This design was run with a modified .lib file in place of the original IHP SG13G2 PDK's. Gate delays, capacitances and power were changed (see the excerpt below), so these are not the results of the original IHP SG13G2. The PDK's .lef, .gds and wire RC files are unchanged.

`src/rtl/bbox_sample_iter.sv`:
```
// bbox_sample_iter: walks every subsample position inside a triangle's
// clipped bounding box in raster order, one sample per cycle. The triangle
// and its color are latched at accept and forwarded with each sample.
// Upstream is held off with an active-low halt while a box is being walked.
// Optional build macro: ITER_PERF_COUNT_EN adds sample/triangle counters.
// Coordinates are two's-complement fixed point; SIGFIG bits, RADIX fraction bits.
module bbox_sample_iter #(
    parameter int SIGFIG = 24,
    parameter int RADIX  = 10,
    parameter int VERTS  = 3,
    parameter int AXIS   = 3,
    parameter int COLORS = 3
) (
    input  logic                                  clk,
    input  logic                                  rst,
    input  logic [VERTS-1:0][AXIS-1:0][SIGFIG-1:0] tri_R13S,
    input  logic [COLORS-1:0][SIGFIG-1:0]          color_R13U,
    input  logic [1:0][1:0][SIGFIG-1:0]            box_R13S,
    input  logic                                  validTri_R13H,
    input  logic [3:0]                            subSample_RnnnnU,
    output logic [VERTS-1:0][AXIS-1:0][SIGFIG-1:0] tri_R14S,
    output logic [COLORS-1:0][SIGFIG-1:0]          color_R14U,
    output logic [1:0][SIGFIG-1:0]                 sample_R14S,
    output logic                                  validSamp_R14H,
    output logic                                  halt_RnnnnL
`ifdef ITER_PERF_COUNT_EN
    ,
    output logic [31:0]                           sampCount_RnnnnU,
    output logic [31:0]                           triCount_RnnnnU
`endif
);

    typedef enum logic {WAIT, TEST} state_t;

    state_t                      state_reg, state_next;
    logic [SIGFIG-1:0]           step_sel;
    logic [SIGFIG-1:0]           mask_sel;
    logic [1:0][1:0][SIGFIG-1:0] snap_box;
    logic [1:0][SIGFIG-1:0]      ll_reg;
    logic [1:0][SIGFIG-1:0]      ur_reg;
    logic [1:0][SIGFIG-1:0]      sample_reg;
    logic [SIGFIG-1:0]           step_reg;
    logic                        accept;
    logic                        box_ok;
    logic                        last_x;
    logic                        last_y;

    // Step size from the one-hot rate; anything not one-hot falls back to 1x
    always_comb begin
        step_sel = SIGFIG'(1) << RADIX;
        case (subSample_RnnnnU)
            4'b1000: step_sel = SIGFIG'(1) << RADIX;
            4'b0100: step_sel = SIGFIG'(1) << (RADIX - 1);
            4'b0010: step_sel = SIGFIG'(1) << (RADIX - 2);
            4'b0001: step_sel = SIGFIG'(1) << (RADIX - 3);
            default: step_sel = SIGFIG'(1) << RADIX;
        endcase
    end

    assign mask_sel = ~(step_sel - SIGFIG'(1));

    // Snap both corners down onto the sample grid (clearing low bits floors
    // toward minus infinity, so negative coordinates land correctly too)
    generate
        for (genvar gi = 0; gi < 2; gi++) begin : g_corner
            for (genvar gj = 0; gj < 2; gj++) begin : g_axis
                assign snap_box[gi][gj] = box_R13S[gi][gj] & mask_sel;
            end
        end
    endgenerate

    assign box_ok = ($signed(snap_box[1][0]) >= $signed(snap_box[0][0])) &&
                    ($signed(snap_box[1][1]) >= $signed(snap_box[0][1]));
    assign accept = (state_reg == WAIT) && validTri_R13H;
    assign last_x = (sample_reg[0] == ur_reg[0]);
    assign last_y = (sample_reg[1] == ur_reg[1]);

    // State register
    always_ff @(posedge clk or negedge rst) begin
        if (!rst) state_reg <= WAIT;
        else      state_reg <= state_next;
    end

    // Next state: enter TEST only for non-empty boxes, leave after the last sample
    always_comb begin
        state_next = state_reg;
        case (state_reg)
            WAIT: if (accept && box_ok) state_next = TEST;
            TEST: if (last_x && last_y) state_next = WAIT;
            default: state_next = WAIT;
        endcase
    end

    // Latch the triangle at accept, then advance the sample position in raster order
    always_ff @(posedge clk or negedge rst) begin
        if (!rst) begin
            tri_R14S   <= '0;
            color_R14U <= '0;
            sample_reg <= '0;
            ll_reg     <= '0;
            ur_reg     <= '0;
            step_reg   <= '0;
        end else if (accept) begin
            tri_R14S   <= tri_R13S;
            color_R14U <= color_R13U;
            ll_reg     <= snap_box[0];
            ur_reg     <= snap_box[1];
            sample_reg <= snap_box[0];
            step_reg   <= step_sel;
        end else if (state_reg == TEST) begin
            if (!last_x) begin
                sample_reg[0] <= sample_reg[0] + step_reg;
            end else if (!last_y) begin
                sample_reg[0] <= ll_reg[0];
                sample_reg[1] <= sample_reg[1] + step_reg;
            end
        end
    end

    assign sample_R14S    = sample_reg;
    assign validSamp_R14H = (state_reg == TEST);
    assign halt_RnnnnL    = (state_reg == WAIT);

`ifdef ITER_PERF_COUNT_EN
    // Free-running wrap-around counters of emitted samples and accepted triangles
    always_ff @(posedge clk or negedge rst) begin
        if (!rst) begin
            sampCount_RnnnnU <= '0;
            triCount_RnnnnU  <= '0;
        end else begin
            if (state_reg == TEST) sampCount_RnnnnU <= sampCount_RnnnnU + 32'd1;
            if (accept)            triCount_RnnnnU  <= triCount_RnnnnU + 32'd1;
        end
    end
`endif

endmodule

```
`config.mk`:
```
export PLATFORM = ihp-sg13g2
export DESIGN_NAME = bbox_sample_iter
export DESIGN_NICKNAME = d
export VERILOG_FILES = /design/src/rtl/bbox_sample_iter.sv
export SDC_FILE = /design/constraint.sdc
export NUM_CORES = 1
export LEC_CHECK = 0
export ABC_AREA = 0
export BUFFER_PORTS_ARGS = -buffer_cell sg13g2_buf_1
export CAP_MARGIN = 0
export CORE_ASPECT_RATIO = 1.25
export CORE_MARGIN = 35
export CORE_UTILIZATION = 45
export DETAILED_ROUTE_END_ITERATION = 8
export GPL_ROUTABILITY_DRIVEN = 0
export LIB_FILES = /design/modified/sg13g2_stdcell_typ_1p20V_25C.lib
export PLACE_DENSITY_LB_ADDON = 0.2
export SYNTH_ARGS = -nofsm -noshare
export SYNTH_HDL_FRONTEND = slang
export SYNTH_SLANG_ARGS = --single-unit
```
`constraint.sdc`:
```
create_clock -name clk -period 1.4 [get_ports clk]
set_input_delay 0.14 -clock clk [delete_from_list [all_inputs] [get_ports clk]]
set_output_delay 0.14 -clock clk [all_outputs]
set_load 0.02 [all_outputs]
```
`ihp-sg13g2_excerpts/config.mk`:
```
# Excerpt of ihp-sg13g2/config.mk
# The design's config.mk overrides what is set with ?=.
export DONT_USE_CELLS += \
sg13g2_lgcp_1 \
sg13g2_sighold \
sg13g2_slgcp_1 \
sg13g2_dfrbp_2
export CORE_MARGIN ?= 17.5
export PLACE_DENSITY ?= 0.65
export MIN_ROUTING_LAYER    ?= Metal2
export MAX_ROUTING_LAYER    ?= Metal5
```
`ihp-sg13g2_excerpts/tech.lef`:
```
# Excerpt of ihp-sg13g2/lef/sg13g2_tech.lef
LAYER Metal2
  TYPE ROUTING ;
  DIRECTION VERTICAL ;
  PITCH 0.48 ;
  WIDTH 0.20 ;
END Metal2
LAYER Metal3
  TYPE ROUTING ;
  DIRECTION HORIZONTAL ;
  PITCH 0.42 ;
  WIDTH 0.20 ;
END Metal3
LAYER Metal4
  TYPE ROUTING ;
  DIRECTION VERTICAL ;
  PITCH 0.48 ;
  WIDTH 0.20 ;
END Metal4
LAYER Metal5
  TYPE ROUTING ;
  DIRECTION HORIZONTAL ;
  PITCH 0.42 ;
  WIDTH 0.20 ;
END Metal5
# Excerpt of ihp-sg13g2/lef/sg13g2_stdcell.lef
SITE CoreSite
  CLASS CORE ;
  SIZE 0.48 BY 3.78 ;
END CoreSite
```
`ihp-sg13g2_excerpts/setRC.tcl`:
```
# Excerpt of ihp-sg13g2/setRC.tcl
# Resistance in kohm and capacitance in pF, per um of wire. Final timing uses extracted values instead.
set_layer_rc -layer Metal2 -resistance 2.53519E-03 -capacitance 1.69121E-04
set_layer_rc -layer Metal3 -resistance 1.54329E-03 -capacitance 1.82832E-04
set_layer_rc -layer Metal4 -resistance 6.31424E-04 -capacitance 1.66454E-04
set_layer_rc -layer Metal5 -resistance 6.84051E-04 -capacitance 8.57431E-05
set_wire_rc -signal -resistance 2.07259E-03 -capacitance 1.73072E-04
set_wire_rc -clock -resistance 2.48603E-03 -capacitance 1.44812E-04
```
`ihp-sg13g2_excerpts/modified/cells.lib`:
```
/* modified .lib (not the original values) */
/* Excerpt of the modified library that the flow read. It holds, for a selection of cell families,
   the type with the most total area after synthesis of the first run. Some cells of the worst setup
   path after layout of the first run are included. Delay tables are given for some arcs of that
   path, cut to the rows and columns near its slews and loads. Where several tables fit an arc's
   edges, the slowest sets its delay; tables that set no delay on this path are left out. Further
   tables are examples, with their first few index points only. Everything else is left out. */
/* /design/modified/sg13g2_stdcell_typ_1p20V_25C.lib (modified) */
library (sg13g2_stdcell_typ_1p20V_25C) {
  delay_model : table_lookup;
  capacitive_load_unit (1,pf);
  leakage_power_unit : "1pW";
  time_unit : "1ns";
  voltage_unit : "1V";
  nom_voltage : 1.2;
  power_lut_template (POWER_7x7ds1) {
    variable_1 : input_transition_time;
    variable_2 : total_output_net_capacitance;
  }
  lu_table_template (TIMING_DELAY_7x7ds1) {
    variable_1 : input_net_transition;
    variable_2 : total_output_net_capacitance;
  }
  power_lut_template (passive_POWER_7x1ds1) {
    variable_1 : input_transition_time;
  }
  cell (sg13g2_a21o_1) {
    area : 12.7008;
    cell_leakage_power : 193.121;
    pin (X) {
      direction : "output";
      function : "((A1*A2)+B1)";
    }
    pin (A1) {
      direction : "input";
      capacitance : 0.00361438;
    }
    pin (A2) {
      direction : "input";
      capacitance : 0.00373376;
    }
    pin (B1) {
      direction : "input";
      capacitance : 0.00350007;
    }
  }
  cell (sg13g2_a21oi_1) {
    area : 9.072;
    pin (Y) {
      direction : "output";
      function : "!((A1*A2)+B1)";
      timing () {
        related_pin : "B1";
        timing_sense : negative_unate;
        timing_type : combinational;
        when : "(A1 * !A2)";
        cell_fall (TIMING_DELAY_7x7ds1) {
          index_1 ("0.0186, 0.0966, 0.174");
          index_2 ("0.001, 0.0234");
          values ( \
            "0.016028, 0.0535342", \
            "0.0317149, 0.0867766", \
            "0.0400625, 0.111614" \
          );
        }
      }
    }
    pin (A1) {
      direction : "input";
      capacitance : 0.00400851;
    }
    pin (A2) {
      direction : "input";
      capacitance : 0.00405582;
    }
    pin (B1) {
      direction : "input";
      capacitance : 0.00382813;
    }
  }
  cell (sg13g2_and2_1) {
    area : 9.072;
    cell_leakage_power : 151.371;
    pin (X) {
      direction : "output";
      function : "(A*B)";
      timing () {
        related_pin : "A";
        timing_sense : positive_unate;
        timing_type : combinational;
        cell_rise (TIMING_DELAY_7x7ds1) {
          index_1 ("0.0186, 0.0966, 0.174");
          index_2 ("0.001, 0.0234");
          values ( \
            "0.0371266, 0.0756459", \
            "0.0551528, 0.0942172", \
            "0.0669822, 0.106509" \
          );
        }
      }
    }
    pin (A) {
      direction : "input";
      capacitance : 0.00266969;
    }
    pin (B) {
      direction : "input";
      capacitance : 0.00266293;
    }
  }
  cell (sg13g2_buf_1) {
    area : 7.2576;
    cell_leakage_power : 124.658;
    pin (X) {
      direction : "output";
      function : "A";
      timing () {
        related_pin : "A";
        timing_sense : positive_unate;
        timing_type : combinational;
        cell_rise (TIMING_DELAY_7x7ds1) {
          index_1 ("0.0186, 0.0966, 0.174");
          index_2 ("0.001, 0.0234, 0.039, 0.0648, 0.108");
          values ( \
            "0.0288265, 0.0668827, 0.0921568, 0.133875, 0.203562", \
            "0.0481251, 0.0865522, 0.111867, 0.15352, 0.223314", \
            "0.060197, 0.0990518, 0.124319, 0.166042, 0.235742" \
          );
        }
      }
    }
    pin (A) {
      direction : "input";
      capacitance : 0.00244446;
    }
  }
  cell (sg13g2_dfrbpq_1) {
    area : 48.9888;
    cell_leakage_power : 311.415;
    pin (Q) {
      direction : "output";
      function : "IQ";
      timing () {
        related_pin : "CLK";
        timing_sense : non_unate;
        timing_type : rising_edge;
        cell_fall (TIMING_DELAY_7x7ds1) {
          index_1 ("0.0186, 0.0966");
          index_2 ("0.0234, 0.039, 0.0648");
          values ( \
            "0.125471, 0.146239, 0.180515", \
            "0.148112, 0.168962, 0.203221" \
          );
        }
      }
    }
    pin (CLK) {
      direction : "input";
      capacitance : 0.00368367;
      internal_power () {
        rise_power (passive_POWER_7x1ds1) {
          index_1 ("0.0186, 0.0966, 0.174");
          values ( \
            "0.012041, 0.0116199, 0.0116487" \
          );
        }
      }
    }
    pin (D) {
      direction : "input";
      capacitance : 0.00188809;
    }
    pin (RESET_B) {
      direction : "input";
      capacitance : 0.00676526;
    }
    ff (IQ,IQN) {
      clear : "RESET_B'";
      clocked_on : "CLK";
      next_state : "D";
    }
  }
  cell (sg13g2_inv_1) {
    area : 5.4432;
    cell_leakage_power : 37.1719;
    pin (Y) {
      direction : "output";
      function : "!(A)";
      timing () {
        related_pin : "A";
        timing_sense : negative_unate;
        timing_type : combinational;
        cell_rise (TIMING_DELAY_7x7ds1) {
          index_1 ("0.0186, 0.0966, 0.174");
          index_2 ("0.001, 0.0234");
          values ( \
            "0.0183026, 0.0755582", \
            "0.0354517, 0.113367", \
            "0.0440188, 0.143317" \
          );
        }
      }
    }
    pin (A) {
      direction : "input";
      capacitance : 0.00295347;
    }
  }
  cell (sg13g2_mux2_1) {
    area : 18.144;
    cell_leakage_power : 187.218;
    pin (X) {
      direction : "output";
      function : "(!S*A0)+(S*A1)";
      timing () {
        related_pin : "A0";
        timing_sense : positive_unate;
        timing_type : combinational;
        cell_rise (TIMING_DELAY_7x7ds1) {
          index_1 ("0.0186, 0.0966");
          index_2 ("0.001, 0.0234");
          values ( \
            "0.0427694, 0.0810001", \
            "0.0619949, 0.100406" \
          );
        }
      }
      internal_power () {
        related_pin : "S";
        rise_power (POWER_7x7ds1) {
          index_1 ("0.0186, 0.0966, 0.174");
          index_2 ("0.001, 0.0234, 0.039");
          values ( \
            "0.0107106, 0.0111597, 0.0111921", \
            "0.0106028, 0.0110291, 0.0110981", \
            "0.010566, 0.0109088, 0.0109815" \
          );
        }
      }
    }
    pin (A0) {
      direction : "input";
      capacitance : 0.00297519;
    }
    pin (A1) {
      direction : "input";
      capacitance : 0.00308653;
    }
    pin (S) {
      direction : "input";
      capacitance : 0.00540383;
    }
  }
  cell (sg13g2_nand2_1) {
    area : 7.2576;
    cell_leakage_power : 69.0588;
    pin (Y) {
      direction : "output";
      function : "!(A*B)";
    }
    pin (A) {
      direction : "input";
      capacitance : 0.00288593;
    }
    pin (B) {
      direction : "input";
      capacitance : 0.00297812;
    }
  }
  cell (sg13g2_nand3_1) {
    area : 9.072;
    pin (Y) {
      direction : "output";
      function : "!(A*B*C)";
      timing () {
        related_pin : "A";
        timing_sense : negative_unate;
        timing_type : combinational;
        cell_fall (TIMING_DELAY_7x7ds1) {
          index_1 ("0.174, 0.3294");
          index_2 ("0.001, 0.0234");
          values ( \
            "0.0462419, 0.136258", \
            "0.0583988, 0.168052" \
          );
        }
      }
    }
    pin (A) {
      direction : "input";
      capacitance : 0.00287977;
    }
    pin (B) {
      direction : "input";
      capacitance : 0.00300949;
    }
    pin (C) {
      direction : "input";
      capacitance : 0.00297917;
    }
  }
  cell (sg13g2_nor2b_1) {
    area : 9.072;
    cell_leakage_power : 83.3651;
    pin (Y) {
      direction : "output";
      function : "!(A+!B_N)";
    }
    pin (A) {
      direction : "input";
      capacitance : 0.0026019;
    }
    pin (B_N) {
      direction : "input";
      capacitance : 0.00201668;
    }
  }
  cell (sg13g2_nor4_1) {
    area : 10.8864;
    pin (Y) {
      direction : "output";
      function : "!(A+B+C+D)";
      timing () {
        related_pin : "A";
        timing_sense : negative_unate;
        timing_type : combinational;
        cell_rise (TIMING_DELAY_7x7ds1) {
          index_1 ("0.0186, 0.0966, 0.174");
          index_2 ("0.001, 0.0234");
          values ( \
            "0.0950134, 0.313734", \
            "0.115752, 0.335112", \
            "0.12957, 0.350945" \
          );
        }
      }
    }
    pin (A) {
      direction : "input";
      capacitance : 0.00265821;
    }
    pin (B) {
      direction : "input";
      capacitance : 0.00267267;
    }
    pin (C) {
      direction : "input";
      capacitance : 0.00264537;
    }
    pin (D) {
      direction : "input";
      capacitance : 0.00252101;
    }
  }
  cell (sg13g2_o21ai_1) {
    area : 9.072;
    cell_leakage_power : 154.501;
    pin (Y) {
      direction : "output";
      function : "!((A1+A2)*B1)";
      timing () {
        related_pin : "A1";
        timing_sense : negative_unate;
        timing_type : combinational;
        cell_rise (TIMING_DELAY_7x7ds1) {
          index_1 ("0.0186, 0.0966, 0.174");
          index_2 ("0.001, 0.0234");
          values ( \
            "0.0608258, 0.203501", \
            "0.086767, 0.232989", \
            "0.103634, 0.258226" \
          );
        }
      }
      internal_power () {
        related_pin : "B1";
        rise_power (POWER_7x7ds1) {
          index_1 ("0.0186, 0.0966");
          index_2 ("0.001, 0.0234, 0.039");
          values ( \
            "0.00169162, 0.0022046, 0.00219698", \
            "0.00153842, 0.00196884, 0.00200777" \
          );
        }
      }
    }
    pin (A1) {
      direction : "input";
      capacitance : 0.0034727;
    }
    pin (A2) {
      direction : "input";
      capacitance : 0.00344082;
    }
    pin (B1) {
      direction : "input";
      capacitance : 0.00330592;
    }
  }
  cell (sg13g2_or2_1) {
    area : 9.072;
    cell_leakage_power : 88.4691;
    pin (X) {
      direction : "output";
      function : "(A+B)";
    }
    pin (A) {
      direction : "input";
      capacitance : 0.00224656;
    }
    pin (B) {
      direction : "input";
      capacitance : 0.00209038;
    }
  }
  cell (sg13g2_or3_1) {
    area : 12.7008;
    pin (X) {
      direction : "output";
      function : "(A+B+C)";
      timing () {
        related_pin : "B";
        timing_sense : positive_unate;
        timing_type : combinational;
        cell_fall (TIMING_DELAY_7x7ds1) {
          index_1 ("0.0186, 0.0966, 0.174");
          index_2 ("0.001, 0.0234");
          values ( \
            "0.103767, 0.164506", \
            "0.12658, 0.187537", \
            "0.143507, 0.205745" \
          );
        }
      }
    }
    pin (A) {
      direction : "input";
      capacitance : 0.00236075;
    }
    pin (B) {
      direction : "input";
      capacitance : 0.00230014;
    }
    pin (C) {
      direction : "input";
      capacitance : 0.0021868;
    }
  }
  cell (sg13g2_tielo) {
    area : 7.2576;
    cell_leakage_power : 56.1126;
    pin (L_LO) {
      direction : "output";
      function : "0";
    }
  }
  cell (sg13g2_xnor2_1) {
    area : 14.5152;
    cell_leakage_power : 171.395;
    pin (Y) {
      direction : "output";
      function : "!(A^B)";
    }
    pin (A) {
      direction : "input";
      capacitance : 0.00713967;
    }
    pin (B) {
      direction : "input";
      capacitance : 0.00646215;
    }
  }
  cell (sg13g2_xor2_1) {
    area : 14.5152;
    pin (X) {
      direction : "output";
      function : "(A^B)";
      timing () {
        related_pin : "A";
        timing_sense : positive_unate;
        timing_type : combinational;
        when : "!B";
        cell_fall (TIMING_DELAY_7x7ds1) {
          index_1 ("0.0186, 0.0966");
          index_2 ("0.001, 0.0234, 0.039");
          values ( \
            "0.0780146, 0.132779, 0.164298", \
            "0.103758, 0.159425, 0.1911" \
          );
        }
      }
    }
    pin (A) {
      direction : "input";
      capacitance : 0.00729649;
    }
    pin (B) {
      direction : "input";
      capacitance : 0.00652222;
    }
  }
}
```
# results with the modified .lib
Word level (Yosys, flattened, before mapping)
Index checks and enable logic that the tools add are counted.
Widths: inputs -> output; s select.
{"block": "word_totals", "out_inout_bits": 338, "word_cells": 54, "regBits": 433}
{"block": "classes", "n_reduce_logical": 8, "n_lt_le_gt_ge": 2, "muxes": 9, "bitwise": 6, "n_eq_ne": 7, "n_addsub": 3}
{"op": "$mux 48", "count": 3}
{"op": "$and 24x24->24", "count": 4}
{"op": "$add 24x24->24", "count": 2}
{"op": "$eq 24x24->1", "count": 2}
{"op": "$ge 24x24->1", "count": 2}
{"op": "$mux 24", "count": 2}
{"op": "$pmux 11 s3", "count": 1}
{"op": "$not 24->24", "count": 1}
{"op": "$sub 24x1->24 const B", "count": 1}
{"op": "$eq 4x1->1 const B", "count": 1}
{"op": "$eq 4x2->1 const B", "count": 1}
{"op": "$eq 4x3->1 const B", "count": 1}
{"op": "$logic_and 1x1->1", "count": 4}
{"op": "$reduce_bool 2->1", "count": 2}
{"op": "$ne 3x3->1 const B", "count": 1}
{"op": "$reduce_and 3->1", "count": 1}
{"op": "$mux 1", "count": 2}
{"op": "$ne 2x2->1 const B", "count": 1}
{"op": "$pmux 1 s2", "count": 1}
{"op": "$reduce_and 2->1", "count": 1}
{"op": "$not 1->1", "count": 1}

Logic depth before layout (Yosys ltp)
Gate-level depths: netlist of the first run.
{"block": "depth", "word_depth": 10, "ltp_mapped": 10, "ltp_nobuf": 7}

Least setup slack after synthesis of the first run
No wires, ideal clock.
{"block": "synth_path", "path_type": "register to register", "from": "register sample_reg, in the netlist sample_R14S[7]", "to": "register sample_reg, in the netlist sample_R14S[23]", "path_slack_ps": 476, "required_time_ps": 1327, "synth_period_minus_slack_ps": 924, "path_buffers": 2, "path_stages_with_launch": 10, "arrival_time_ps": 851, "cell_sequence": "dfrbpq_1 > buf_16 > nand3_1 > a221oi_1 > nand4_1 > buf_4 > a21oi_2 > nand4_1 > o21ai_1 > a22oi_1"}
{"block": "synth_between", "elab_chain_len": 4, "elab_cells_between_ends": 7}
{"item": "start, declared", "line": "41", "text": "logic [1:0][SIGFIG-1:0] sample_reg;"}
{"item": "start signal, assigned", "line": "108", "text": "sample_reg <= snap_box[0];"}
{"item": "$add 24x24->24 / $eq 24x24->1 (equally long branches)", "line": "112, 75"}
{"item": "$mux 24", "line": "111", "text": "if (!last_x) begin"}
{"item": "$mux 48", "line": "110", "text": "end else if (state_reg == TEST) begin"}
{"item": "$mux 48", "line": "103", "text": "end else if (accept) begin"}
Parallel ways exist; a longest one is shown, timed or not. The select of a mux whose other input is x is not followed.
A chain may end at the register's enable or synchronous reset.

Final worst setup path of the first run
{"block": "layout_path", "from": "register sample_reg, in the netlist sample_R14S[34]", "to": "register sample_reg, in the netlist sample_R14S[13]"}
{"block": "layout_between", "elab_chain_len": 3}
{"item": "$eq 24x24->1", "line": "76", "text": "assign last_y = (sample_reg[1] == ur_reg[1]);"}
{"item": "$ne 3x3->1 (no source line)"}
{"item": "$reduce_and 2->1 (no source line)"}
Every way passes these cells.

The excerpt's cells in the synthesized netlist of the first run
{"cell_type": "dfrbpq_1", "count": 378, "total_area_um2": 18517.8}
{"cell_type": "mux2_1", "count": 317, "total_area_um2": 5751.6}
{"cell_type": "o21ai_1", "count": 73, "total_area_um2": 662.3}
{"cell_type": "xnor2_1", "count": 42, "total_area_um2": 609.6}
{"cell_type": "buf_1", "count": 76, "total_area_um2": 551.6}
{"cell_type": "nand2_1", "count": 68, "total_area_um2": 493.5}
{"cell_type": "a21o_1", "count": 26, "total_area_um2": 330.2}
{"cell_type": "nand3_1", "count": 33, "total_area_um2": 299.4}
{"cell_type": "inv_1", "count": 48, "total_area_um2": 261.3}
{"cell_type": "xor2_1", "count": 18, "total_area_um2": 261.3}
{"cell_type": "a21oi_1", "count": 20, "total_area_um2": 181.4}
{"cell_type": "and2_1", "count": 17, "total_area_um2": 154.2}
{"cell_type": "nor2b_1", "count": 14, "total_area_um2": 127.0}
{"cell_type": "or2_1", "count": 10, "total_area_um2": 90.7}
{"cell_type": "nor4_1", "count": 6, "total_area_um2": 65.3}
{"cell_type": "or3_1", "count": 2, "total_area_um2": 25.4}
{"cell_type": "tielo", "count": 1, "total_area_um2": 7.3}
{"cell_type": "types not in the excerpt (18)", "count": 163, "total_area_um2": 1862.7}
{"cell_type": "total", "count": 1312, "total_area_um2": 30252.6}

Cell delays on the worst setup path of the routed design of the first run
Extracted parasitics: loads include the wires, and delays are computed at the effective capacitance, not at the whole load.
{"block": "layout_launch", "path_type": "register to register", "launch_clock_arrival_ns": 0.1497}
{"cell_type": "dfrbpq_1", "pins": "CLK->Q", "edge_in_out": "rise->fall", "input_wire_delay_ns": 0.0000, "input_slew_ns": 0.0145, "load_cap_pF": 0.0409, "cell_delay_ns": 0.1473, "out_arrival_ns": 0.2970}
{"cell_type": "xor2_1", "pins": "A->X", "edge_in_out": "fall->fall", "input_wire_delay_ns": 0.0005, "input_slew_ns": 0.0782, "load_cap_pF": 0.0042, "cell_delay_ns": 0.1057, "out_arrival_ns": 0.4032}
{"cell_type": "nor4_1", "pins": "A->Y", "edge_in_out": "fall->rise", "input_wire_delay_ns": 0.0000, "input_slew_ns": 0.0472, "load_cap_pF": 0.0104, "cell_delay_ns": 0.1946, "out_arrival_ns": 0.5978}
{"cell_type": "nand3_1", "pins": "A->Y", "edge_in_out": "rise->fall", "input_wire_delay_ns": 0.0002, "input_slew_ns": 0.1853, "load_cap_pF": 0.0103, "cell_delay_ns": 0.0849, "out_arrival_ns": 0.6829}
{"cell_type": "or3_1", "pins": "B->X", "edge_in_out": "fall->fall", "input_wire_delay_ns": 0.0001, "input_slew_ns": 0.0689, "load_cap_pF": 0.0202, "cell_delay_ns": 0.1704, "out_arrival_ns": 0.8534}
{"cell_type": "o21ai_1", "pins": "A1->Y", "edge_in_out": "fall->rise", "input_wire_delay_ns": 0.0006, "input_slew_ns": 0.0718, "load_cap_pF": 0.0027, "cell_delay_ns": 0.0897, "out_arrival_ns": 0.9437}
{"cell_type": "buf_1", "pins": "A->X", "edge_in_out": "rise->rise", "input_wire_delay_ns": 0.0000, "input_slew_ns": 0.0748, "load_cap_pF": 0.0283, "cell_delay_ns": 0.0886, "out_arrival_ns": 1.0323}
{"cell_type": "buf_1", "pins": "A->X", "edge_in_out": "rise->rise", "input_wire_delay_ns": 0.0008, "input_slew_ns": 0.0704, "load_cap_pF": 0.0422, "cell_delay_ns": 0.1099, "out_arrival_ns": 1.1430}
{"cell_type": "buf_1", "pins": "A->X", "edge_in_out": "rise->rise", "input_wire_delay_ns": 0.0010, "input_slew_ns": 0.1026, "load_cap_pF": 0.0091, "cell_delay_ns": 0.0630, "out_arrival_ns": 1.2070}
{"cell_type": "a21oi_1", "pins": "B1->Y", "edge_in_out": "rise->fall", "input_wire_delay_ns": 0.0001, "input_slew_ns": 0.0278, "load_cap_pF": 0.0075, "cell_delay_ns": 0.0293, "out_arrival_ns": 1.2364}
{"cell_type": "a21oi_1", "pins": "B1->Y", "edge_in_out": "fall->rise", "input_wire_delay_ns": 0.0001, "input_slew_ns": 0.0444, "load_cap_pF": 0.0036, "cell_delay_ns": 0.0496, "out_arrival_ns": 1.2861}
{"block": "layout_path_end", "arrival_time_ns": 1.2861, "required_time_ns": 1.4775, "path_slack_ns": 0.1914}

# results with the modified .lib
==> results.yml, run 1 <==
floorplanning:
  dieArea_mm2: 0.1087
  core_area_mm2: 0.06573
  rows: 75
  nWellTaps: 0
  die_y_um: 359.9
  die_w_um: 301.9
  start_util: 0.4603
  io_pins: 729
clocking:
  cts_buffers: 57
  worstSkewPairLatency_ps: 150
  cts_tree: "done"
  clkTransAtPathRegs_ps: 10
  cts.sinks: 378
  cts_root_buf: "buf_16"
  cts_resized: 0
  cts_setup_buffers: 0
  clock_path_buffers: 3
  htree_num_levels: 3
  holdBufCountCts: 0
global_routing:
  grt_antenna_before_repair: 3
  grt_usage: 0.1076
  use_metal2: 0.2237
  gr-usage-metal4: 0.0002740
  top_usage_layer: "Metal2"
  grt_pass1_vias: 13760
  metal3_usage: 0.2068
  grt_pass1_wl_mm: 125.8
  overflow: 0
  grt_max_degree: 9
power:
  clkPwrFrac: 0.345
  power.switching_mw: 5.562
  p_seq_frac: 0.568
  ir_drop_v: 0.01067
  comb_power_share: 0.087
  power.density_mw_per_mm2: 790.9
  swShare: 0.1833
  intPower_mw: 24.77
  p_leak_nw: 1863
timing:
  timing.final.crit_share: 0.8633
  drv_fanout: 0
  slew_headroom: 0.8594
  timing.fmax_ghz: 0.8274
  setup_viol: 0
  finalSetupTns_ps: 0
  fin_skew_ps: 3.338
  worstMarginPinSlew_ps: 352.6
  holdWs_ps: 91.34
  rsz0062_at_grt: "false"
  slew_viol_final: 0
  min_period_ps: 1209
  finalHoldViolCount: 0
routing:
  drt-vias-per-instance: 6.015
  vias: 12890
  first_iter_violations: 580
  routed_wl_mm: 93.95
  wl_metal4_um: 807
  firstDrtPassIters: 5
  wl_metal3_mm: 51.28
  wl_metal2_mm: 41.80
  wire_per_inst_um: 43.86
  drc: 0
  ant_nets: 0
yosys:
  synthDominantCellAreaShare: 0.6121
  synth_area_mm2: 0.03025
  yosys.area.top_type: "dfrbpq_1"
  synth.ff_latch_count: 378
  synth_cell_types: 35
  synth_area_leaders: "dfrbpq_1 (61%), mux2_1 (19%), o21ai_1 (2.2%), xnor2_1 (2.0%), buf_1 (1.8%)"
  synthCells: 1312
  synth_flop_cell: "dfrbpq_1"
  yosysWarnings: 1
  yosys-top-cells-count: "dfrbpq_1 (378), mux2_1 (317), buf_1 (76), o21ai_1 (73), nand2_1 (68)"
  seq_area_frac_synth: 0.6121
  syn_avg_cell_area_um2: 23.06
  synthMostInstantiatedCell: "dfrbpq_1"
critical_path:
  worstSetupPathType: "reg -> reg"
  cp.required_ps: 1480
  cp_max_fo: 8
  startpoint_type: "flop"
  cp.arrival_ps: 1290
  end_kind: "flop"
run:
  max_cap_viol_count: 0
outcome:
  status: "completed"
cells_and_area:
  nNetsFinal: 2534
  drive_above_1_share: 0.04342
  largest-register: "tri_R14S"
  diodes: 0
  largest_register_ffs: 216
  fin_cells: 2142
  reg.largest.list: "tri_R14S: 216 flops, color_R14U: 72 flops"
  area_growth_pct: 26.78
placed_design:
  hpwl_mm: 81.23
  numPlacedInstances: 2084
  portBuffers: 686
hold_path:
  worstHoldPathType: "in -> reg"
final cells by class:
| cell class | count | area (um^2) |
|---|---|---|
| Clock buffer | 57 | 2586 |
| Clock inverter | 1 | 18.14 |
| Fill cell | 3328 | 27370 |
| Inverter | 50 | 275.8 |
| Multi-Input combinational cell | 788 | 10560 |
| Sequential cell | 378 | 18520 |
| Tie cell | 14 | 101.6 |
| Timing Repair Buffer | 854 | 6298 |
cell usage in the layout (no fill, tap or decap), types with 3 or more instances in the layout:
cell | synthesis | routed
xor2_1 | 18 | 18
nand2b_1 | 35 | 35
buf_2 | 5 | 20
nor2b_1 | 14 | 14
nor3_1 | 14 | 14
o21ai_1 | 73 | 73
nand2_1 | 68 | 68
nor4_1 | 6 | 6
nand3b_1 | 5 | 5
mux2_1 | 317 | 317
a21oi_1 | 20 | 20
and4_1 | 3 | 3
a21o_1 | 26 | 26
a22oi_1 | 18 | 18
xnor2_1 | 42 | 42
dfrbpq_1 | 378 | 378
tielo | 1 | 14
nor2_1 | 17 | 17
or2_1 | 10 | 10
and2_1 | 17 | 17
nor3_2 | 4 | 4
nand4_1 | 25 | 25
nand3_1 | 33 | 33
inv_1 | 48 | 48
buf_16 | 1 | 57
a221oi_1 | 13 | 13
buf_1 | 76 | 829
a21oi_2 | 3 | 3
buf_8 | 7 | 3
routing by layer:
| layer | vias to the layer above | part of all wire |
|---|---|---|
| Metal1 | 6531 | - |
| Metal2 | 6194 | 0.44 |
| Metal3 | 156 | 0.55 |
| Metal4 | 4 | 0.0086 |
| Metal5 | - | 0.00068 |
worst max-delay path: stages, from the launching register on:
cell,delay (ps)
dfrbpq_1,150
xor2_1,110
nor4_1,190
nand3_1,80
or3_1,170
o21ai_1,90
buf_1,90
buf_1,110
buf_1,60
a21oi_1,30
a21oi_1,50
power groups by stage:
stage          clock network [mW]  registers (mW)  logic (mW)
2_1_floorplan                   0            17.5        1.14
3_3_place_gp                    0            17.2        2.65
3_5_place_dp                    0            17.3        2.66
4_1_cts                      10.5            17.2        2.68
5_1_grt                      10.9            17.3        2.89
6_report                     10.5            17.2        2.65
through the flow:
stage | power, mW | util | area [um^2] | setup slack [ps]
2_1_floorplan | 18.67 | - | 30350 | 475.6
3_5_place_dp | 19.94 | 0.5439 | 35750 | 208.2
4_1_cts | 30.42 | 0.5835 | 38350 | 210.3
6_report | 30.33 | 0.5835 | 38350 | 191.4
5_1_grt | 31.06 | 0.5835 | 38350 | 115.6
3_3_place_gp | 19.90 | 0.5439 | 35750 | 233.7
path summary, 6_finish.rpt:
check / start / to / slack, ps / cells after the start
setup / recovery: sample_R14S[34]$_DFFE_PN0P_ / sample_R14S[13]$_DFFE_PN0P_ / 190 / 10
hold / removal: tri_R13S[15] / tri_R14S[15]$_DFFE_PN0P_ / 90 / 2
setup reg to reg: sample_R14S[34]$_DFFE_PN0P_ / sample_R14S[13]$_DFFE_PN0P_ / 190 / 10
hold reg to reg: ll_reg[9]$_DFFE_PN0P_ / ll_reg[9]$_DFFE_PN0P_ / 170 / 2
max in group asynchronous: rst / color_R14U[65]$_DFFE_PN0P_ / 830 / 4
min in group asynchronous: rst / color_R14U[16]$_DFFE_PN0P_ / 180 / 1
logic make-up (layout without fill, tap and decap cells):
family / count (synthesis) / in the layout / synth area share
AO/OA/AOI/OAI: 153 / 153 / 0.05294
XOR/XNOR: 60 / 60 / 0.02879
buffers and inverters: 145 / 962 / 0.03868
flip-flops: 378 / 378 / 0.6121
multiplexers: 317 / 317 / 0.1901
other: 1 / 14 / 0.0002399
AND/OR/NAND/NOR: 258 / 258 / 0.07713
(Power assumes the default switching activity.)
==> inputs of run 2 (changes only) <==
==> constraint.sdc (replaced) <==
create_clock -name clk -period 1.4 [get_ports clk]
set_input_delay 0.28 -clock clk [delete_from_list [all_inputs] [get_ports clk]]
set_output_delay 0.28 -clock clk [all_outputs]
set_load 0.02 [all_outputs]
# results with the modified .lib
==> run 2 against run 1 <==
Maximum frequency up 0.76%. Highest routed layer unchanged. Sequential cell count stayed put. Setup slack better by 9.1 ps. Sequential power about the same. First-iteration DRC count increased by 13%. Final cell count rose by 0.28%. Critical path depth is 1 lower. Worst hold slack better by 83 ps. Routed wire length increased by 0.39%. Via count rose by 0.57%. Clock skew rose by 0.73 ps. Die area did not move.
==> results.yml, run 2 (synthesis results as in run 1) <==
outcome:
  status: "completed"
power:
  p_leak_nw: 1865
  power.switching_mw: 5.635
  p_seq_frac: 0.565
  clkPwrFrac: 0.346
  comb_power_share: 0.089
  intPower_mw: 24.79
  ir_drop_v: 0.01326
  power.density_mw_per_mm2: 792.6
  swShare: 0.1852
routing:
  drt-vias-per-instance: 6.033
  drc: 0
  routed_wl_mm: 94.31
  firstDrtPassIters: 5
  first_iter_violations: 656
  wire_per_inst_um: 43.91
  ant_nets: 0
  vias: 12960
floorplanning:
  nWellTaps: 0
  io_pins: 729
  die_w_um: 301.9
  dieArea_mm2: 0.1087
  core_area_mm2: 0.06573
  die_y_um: 359.9
  start_util: 0.4603
  rows: 75
timing:
  finalHoldViolCount: 0
  holdWs_ps: 174.5
  drv_fanout: 0
  fin_skew_ps: 4.070
  finalSetupTns_ps: 0
  min_period_ps: 1199
  timing.final.crit_share: 0.8568
  setup_viol: 0
  slew_headroom: 0.8629
  rsz0062_at_grt: "false"
  slew_viol_final: 0
  worstMarginPinSlew_ps: 343.7
  timing.fmax_ghz: 0.8337
global_routing:
  metal3_usage: 0.2064
  top_usage_layer: "Metal2"
  grt_pass1_wl_mm: 126.1
  grt_usage: 0.1080
  grt_max_degree: 9
  gr-usage-metal4: 0.0002740
  grt_antenna_before_repair: 5
  grt_pass1_vias: 13800
  overflow: 0
  use_metal2: 0.2262
clocking:
  cts_resized: 0
  htree_num_levels: 3
  worstSkewPairLatency_ps: 160
  clock_path_buffers: 3
  cts_root_buf: "buf_16"
  cts_tree: "done"
  holdBufCountCts: 0
  cts_buffers: 57
  clkTransAtPathRegs_ps: 20
  cts.sinks: 378
  cts_setup_buffers: 0
run:
  max_cap_viol_count: 0
hold_path:
  min_from: "ll_reg[9]$_DFFE_PN0P_"
  worstHoldPathType: "reg -> reg"
critical_path:
  r2r-start: "sample_R14S[34]$_DFFE_PN0P_"
  cp_max_fo: 8
  end_kind: "flop"
  cp.required_ps: 1480
  worstSetupPathType: "reg -> reg"
  startpoint_type: "flop"
  startpoint: "sample_R14S[34]$_DFFE_PN0P_"
  cp.arrival_ps: 1280
cells_and_area:
  diodes: 0
  area_growth_pct: 26.86
  mostFrequentLayoutCells: "buf_1 (838), dfrbpq_1 (378), mux2_1 (317)"
  nNetsFinal: 2540
  final_common_cell: "buf_1"
  largest_register_ffs: 216
  drive_above_1_share: 0.04190
  reg.largest.list: "tri_R14S: 216 flops, color_R14U: 72 flops"
  largest-register: "tri_R14S"
placed_design:
  hpwl_mm: 81.15
  portBuffers: 686
-- run 2: cell count changes in the layout (fill, tap and decap cells not counted), sizes merged --
cell / delta
buf: +6
-- run 2: power by group through the flow --
stage / registers (mW) / clock network, mW / logic, mW
after detailed placement: 17.3 / 0 / 2.70
final: 17.2 / 10.5 / 2.70
after global routing: 17.2 / 10.9 / 2.94
after CTS: 17.2 / 10.5 / 2.73
after global placement: 17.2 / 0 / 2.69
after floorplan: 17.5 / 0 / 1.14
-- run 2: layer usage --
layer   up-vias  wire, um
Metal2     6215     42270
Metal4       12       889
Metal1     6551         -
Metal3      180     51070
Metal5        -        91
-- run 2: path summary, 6_finish.rpt --
path                            cells past startpoint                     endpoint  slack [ps]
max in group asynchronous                           4     tri_R14S[36]$_DFFE_PN0P_         650
worst max-delay path                                9  sample_R14S[16]$_DFFE_PN0P_         200
min in group asynchronous                           2    tri_R14S[157]$_DFFE_PN0P_         440
worst min register to register                      2        ll_reg[9]$_DFFE_PN0P_         170
worst min-delay path                                2        ll_reg[9]$_DFFE_PN0P_         170
worst max register to register                      9  sample_R14S[16]$_DFFE_PN0P_         200
-- run 2: final cells by class --
cell class	count	area, um^2
Inverter	50	275.8
Clock inverter	1	18.14
Sequential cell	378	18520
Tie cell	14	101.6
Fill cell	3290	27350
Multi-Input combinational cell	788	10560
Clock buffer	57	2586
Timing Repair Buffer	860	6323
-- run 2: worst max-delay path, stage by stage, from the launching register on --
cell	delay, ps
dfrbpq_1	140
xor2_1	110
nor4_1	200
nand3_1	80
or3_1	170
o21ai_1	90
buf_1	80
buf_1	110
a21o_1	70
a21o_1	70
-- run 2: stage by stage --
stage | util | instance area [um^2] | setup WS (ps) | instances | power (mW)
after detailed placement | 0.5443 | 35780 | 198.9 | 2090 | 19.96
after global routing | 0.5839 | 38380 | 119.4 | 2148 | 31.11
after floorplan | - | 30350 | 400.5 | 1325 | 18.67
after CTS | 0.5839 | 38380 | 205.9 | 2148 | 30.47
final | 0.5839 | 38380 | 200.5 | 2148 | 30.42
after global placement | 0.5443 | 35780 | 224.4 | 2090 | 19.93
==> inputs of run 3 (changes only) <==
--- a/config.mk
+++ b/config.mk
@@ -9,7 +9,6 @@
 export BUFFER_PORTS_ARGS = -buffer_cell sg13g2_buf_1
 export CAP_MARGIN = 0
 export CORE_ASPECT_RATIO = 1.25
-export CORE_MARGIN = 35
 export CORE_UTILIZATION = 45
 export DETAILED_ROUTE_END_ITERATION = 8
 export GPL_ROUTABILITY_DRIVEN = 0
@@ -18,3 +17,4 @@
 export SYNTH_ARGS = -nofsm -noshare
 export SYNTH_HDL_FRONTEND = slang
 export SYNTH_SLANG_ARGS = --single-unit
+export TNS_END_PERCENT = 5
# results with the modified .lib
==> run 3 against run 2 <==
Sequential power about the same. Critical path depth unchanged. Utilization decreased by 0.53 points. Maximum frequency increased by 5.4%. Clock skew increased by 0.61 ps. Worst hold slack improved by 2.1 ps. Final area increased by 0.20%. Via count increased by 2.2%. Highest routed layer is now Metal4.
==> results.yml, run 3 (synthesis results as in run 1) <==
cells_and_area:
  fillers: 3415
  mostFrequentLayoutCells: "buf_1 (849), dfrbpq_1 (378), mux2_1 (317)"
  fin_cells: 2157
  nNetsFinal: 2549
  largest-register: "tri_R14S"
  reg.largest.list: "tri_R14S: 216 flops, color_R14U: 72 flops"
  area_growth_pct: 27.12
  drive_above_1_share: 0.04080
  largest_register_ffs: 216
  final_common_cell: "buf_1"
  final_util: 0.5786
  diodes: 0
routing:
  vias: 13250
  firstDrtPassIters: 5
  first_iter_violations: 747
  wire_per_inst_um: 36.53
  ant_nets: 0
  drt-vias-per-instance: 6.141
  drc: 0
  routed_wl_mm: 78.80
critical_path:
  cp.arrival_ps: 1220
  r2r_slack_ps: 260
  worstSetupPathType: "reg -> reg"
  reg2reg_depth: 9
  r2r-start: "sample_R14S[34]$_DFFE_PN0P_"
  startpoint_type: "flop"
  cp.required_ps: 1480
  r2r_end: "sample_R14S[16]$_DFFE_PN0P_"
  startpoint: "sample_R14S[34]$_DFFE_PN0P_"
  cp-endpoint: "sample_R14S[16]$_DFFE_PN0P_"
  end_kind: "flop"
  slowest_stage: "dfrbpq_1"
  critPathMaxStageDelay_ps: 140
  cp_max_fo: 8
  cp_cell_sequence: "xor2_1 > nor4_1 > nand3_1 > or3_1 > o21ai_1 > buf_1 > buf_1 > a21o_1 > a21o_1"
timing:
  slew_viol_final: 0
  setup_slack_ps: 261.8
  timing.fmax_ghz: 0.8786
  slew_headroom: 0.8695
  holdWs_ps: 176.6
  setup_viol: 0
  finalHoldViolCount: 0
  worstMarginPinSlew_ps: 327.3
  timing.final.crit_share: 0.8130
  drv_fanout: 0
  rsz0062_at_grt: "false"
  fin_skew_ps: 4.677
  finalSetupTns_ps: 0
  min_period_ps: 1138
placed_design:
  portBuffers: 686
  numPlacedInstances: 2099
  place_ws_ps: 229.6
  hpwl_mm: 65.85
clocking:
  cts_root_buf: "buf_16"
  holdBufCountCts: 0
  clock_path_buffers: 3
  clkTransAtPathRegs_ps: 10
  cts_tree: "done"
  cts_setup_buffers: 0
  worstSkewPairLatency_ps: 150
  cts_buffers: 57
  htree_num_levels: 3
  cts_resized: 0
  cts.sinks: 378
global_routing:
  grt_pass1_wl_mm: 113.0
  gr-usage-metal4: 0.003499
  metal3_usage: 0.1809
  use_metal2: 0.2875
  grt_usage: 0.1152
  grt_antenna_before_repair: 2
  top_usage_layer: "Metal2"
  grt_pass1_vias: 13780
  grt_max_degree: 9
  overflow: 0
hold_path:
  worstHoldPathType: "reg -> reg"
  min_from: "color_R14U[13]$_DFFE_PN0P_"
power:
  ir_drop_v: 0.01191
  power.density_mw_per_mm2: 789.3
  p_leak_nw: 1895
floorplanning:
  die_w_um: 266.9
  die_y_um: 324.9
  rows: 76
  nWellTaps: 0
  core_area_mm2: 0.06647
  start_util: 0.4552
  io_pins: 729
  dieArea_mm2: 0.08672
run:
  max_cap_viol_count: 0
outcome:
  status: "completed"
run 3: changes by cell type in the layout (fill, tap and decap cells not counted), sizes merged:
cell	previous run	this run
buf	917	926
run 3: routing by layer:
| layer | wire length [um] | vias to the layer above |
|---|---|---|
| Metal1 | - | 6571 |
| Metal3 | 35190 | 230 |
| Metal2 | 41560 | 6446 |
| Metal4 | 2048 | 0 |
| Metal5 | 0 | - |
run 3: worst min path at each step:
stage,end,cells past startpoint
floorplan,ll_reg[8]$_DFFE_PN0P_,2
global placement,ll_reg[9]$_DFFE_PN0P_,2
detailed placement,ll_reg[9]$_DFFE_PN0P_,2
CTS,ll_reg[9]$_DFFE_PN0P_,2
global route,tri_R14S[87]$_DFFE_PN0P_,1
finish,color_R14U[13]$_DFFE_PN0P_,1
run 3: final cells by class:
type / count / area, um^2 / area share
tie: 14 / 101.6 / 0.002642
sequential: 378 / 18520 / 0.4815
clock inverter: 1 / 18.14 / 0.0004718
clock buffer: 57 / 2586 / 0.06723
timing repair buffer: 869 / 6401 / 0.1664
multi-input combinational: 788 / 10560 / 0.2745
inverter: 50 / 275.8 / 0.007171
run 3: stage by stage:
step	power, mW	area [um^2]
6_report	30.36	38460
5_1_grt	31.07	38460
4_1_cts	30.43	38460
3_3_place_gp	19.81	35850
2_1_floorplan	18.67	30350
3_5_place_dp	19.86	35850
run 3: power breakdown:
group	switching (mW)	internal (mW)
clock network	3.64	6.92
registers	0.418	16.8
logic	1.52	1.06
total	5.58	24.8
run 3: worst max-delay path: cells and delay by family, from the launching register on:
kind | cells | cell delay, ps
and+or+nand+nor | 3 | 370
buffers and inverters | 2 | 230
AOI/OAI and AO/OA | 3 | 220
DFF | 1 | 140
xor gates and xnor gates | 1 | 110
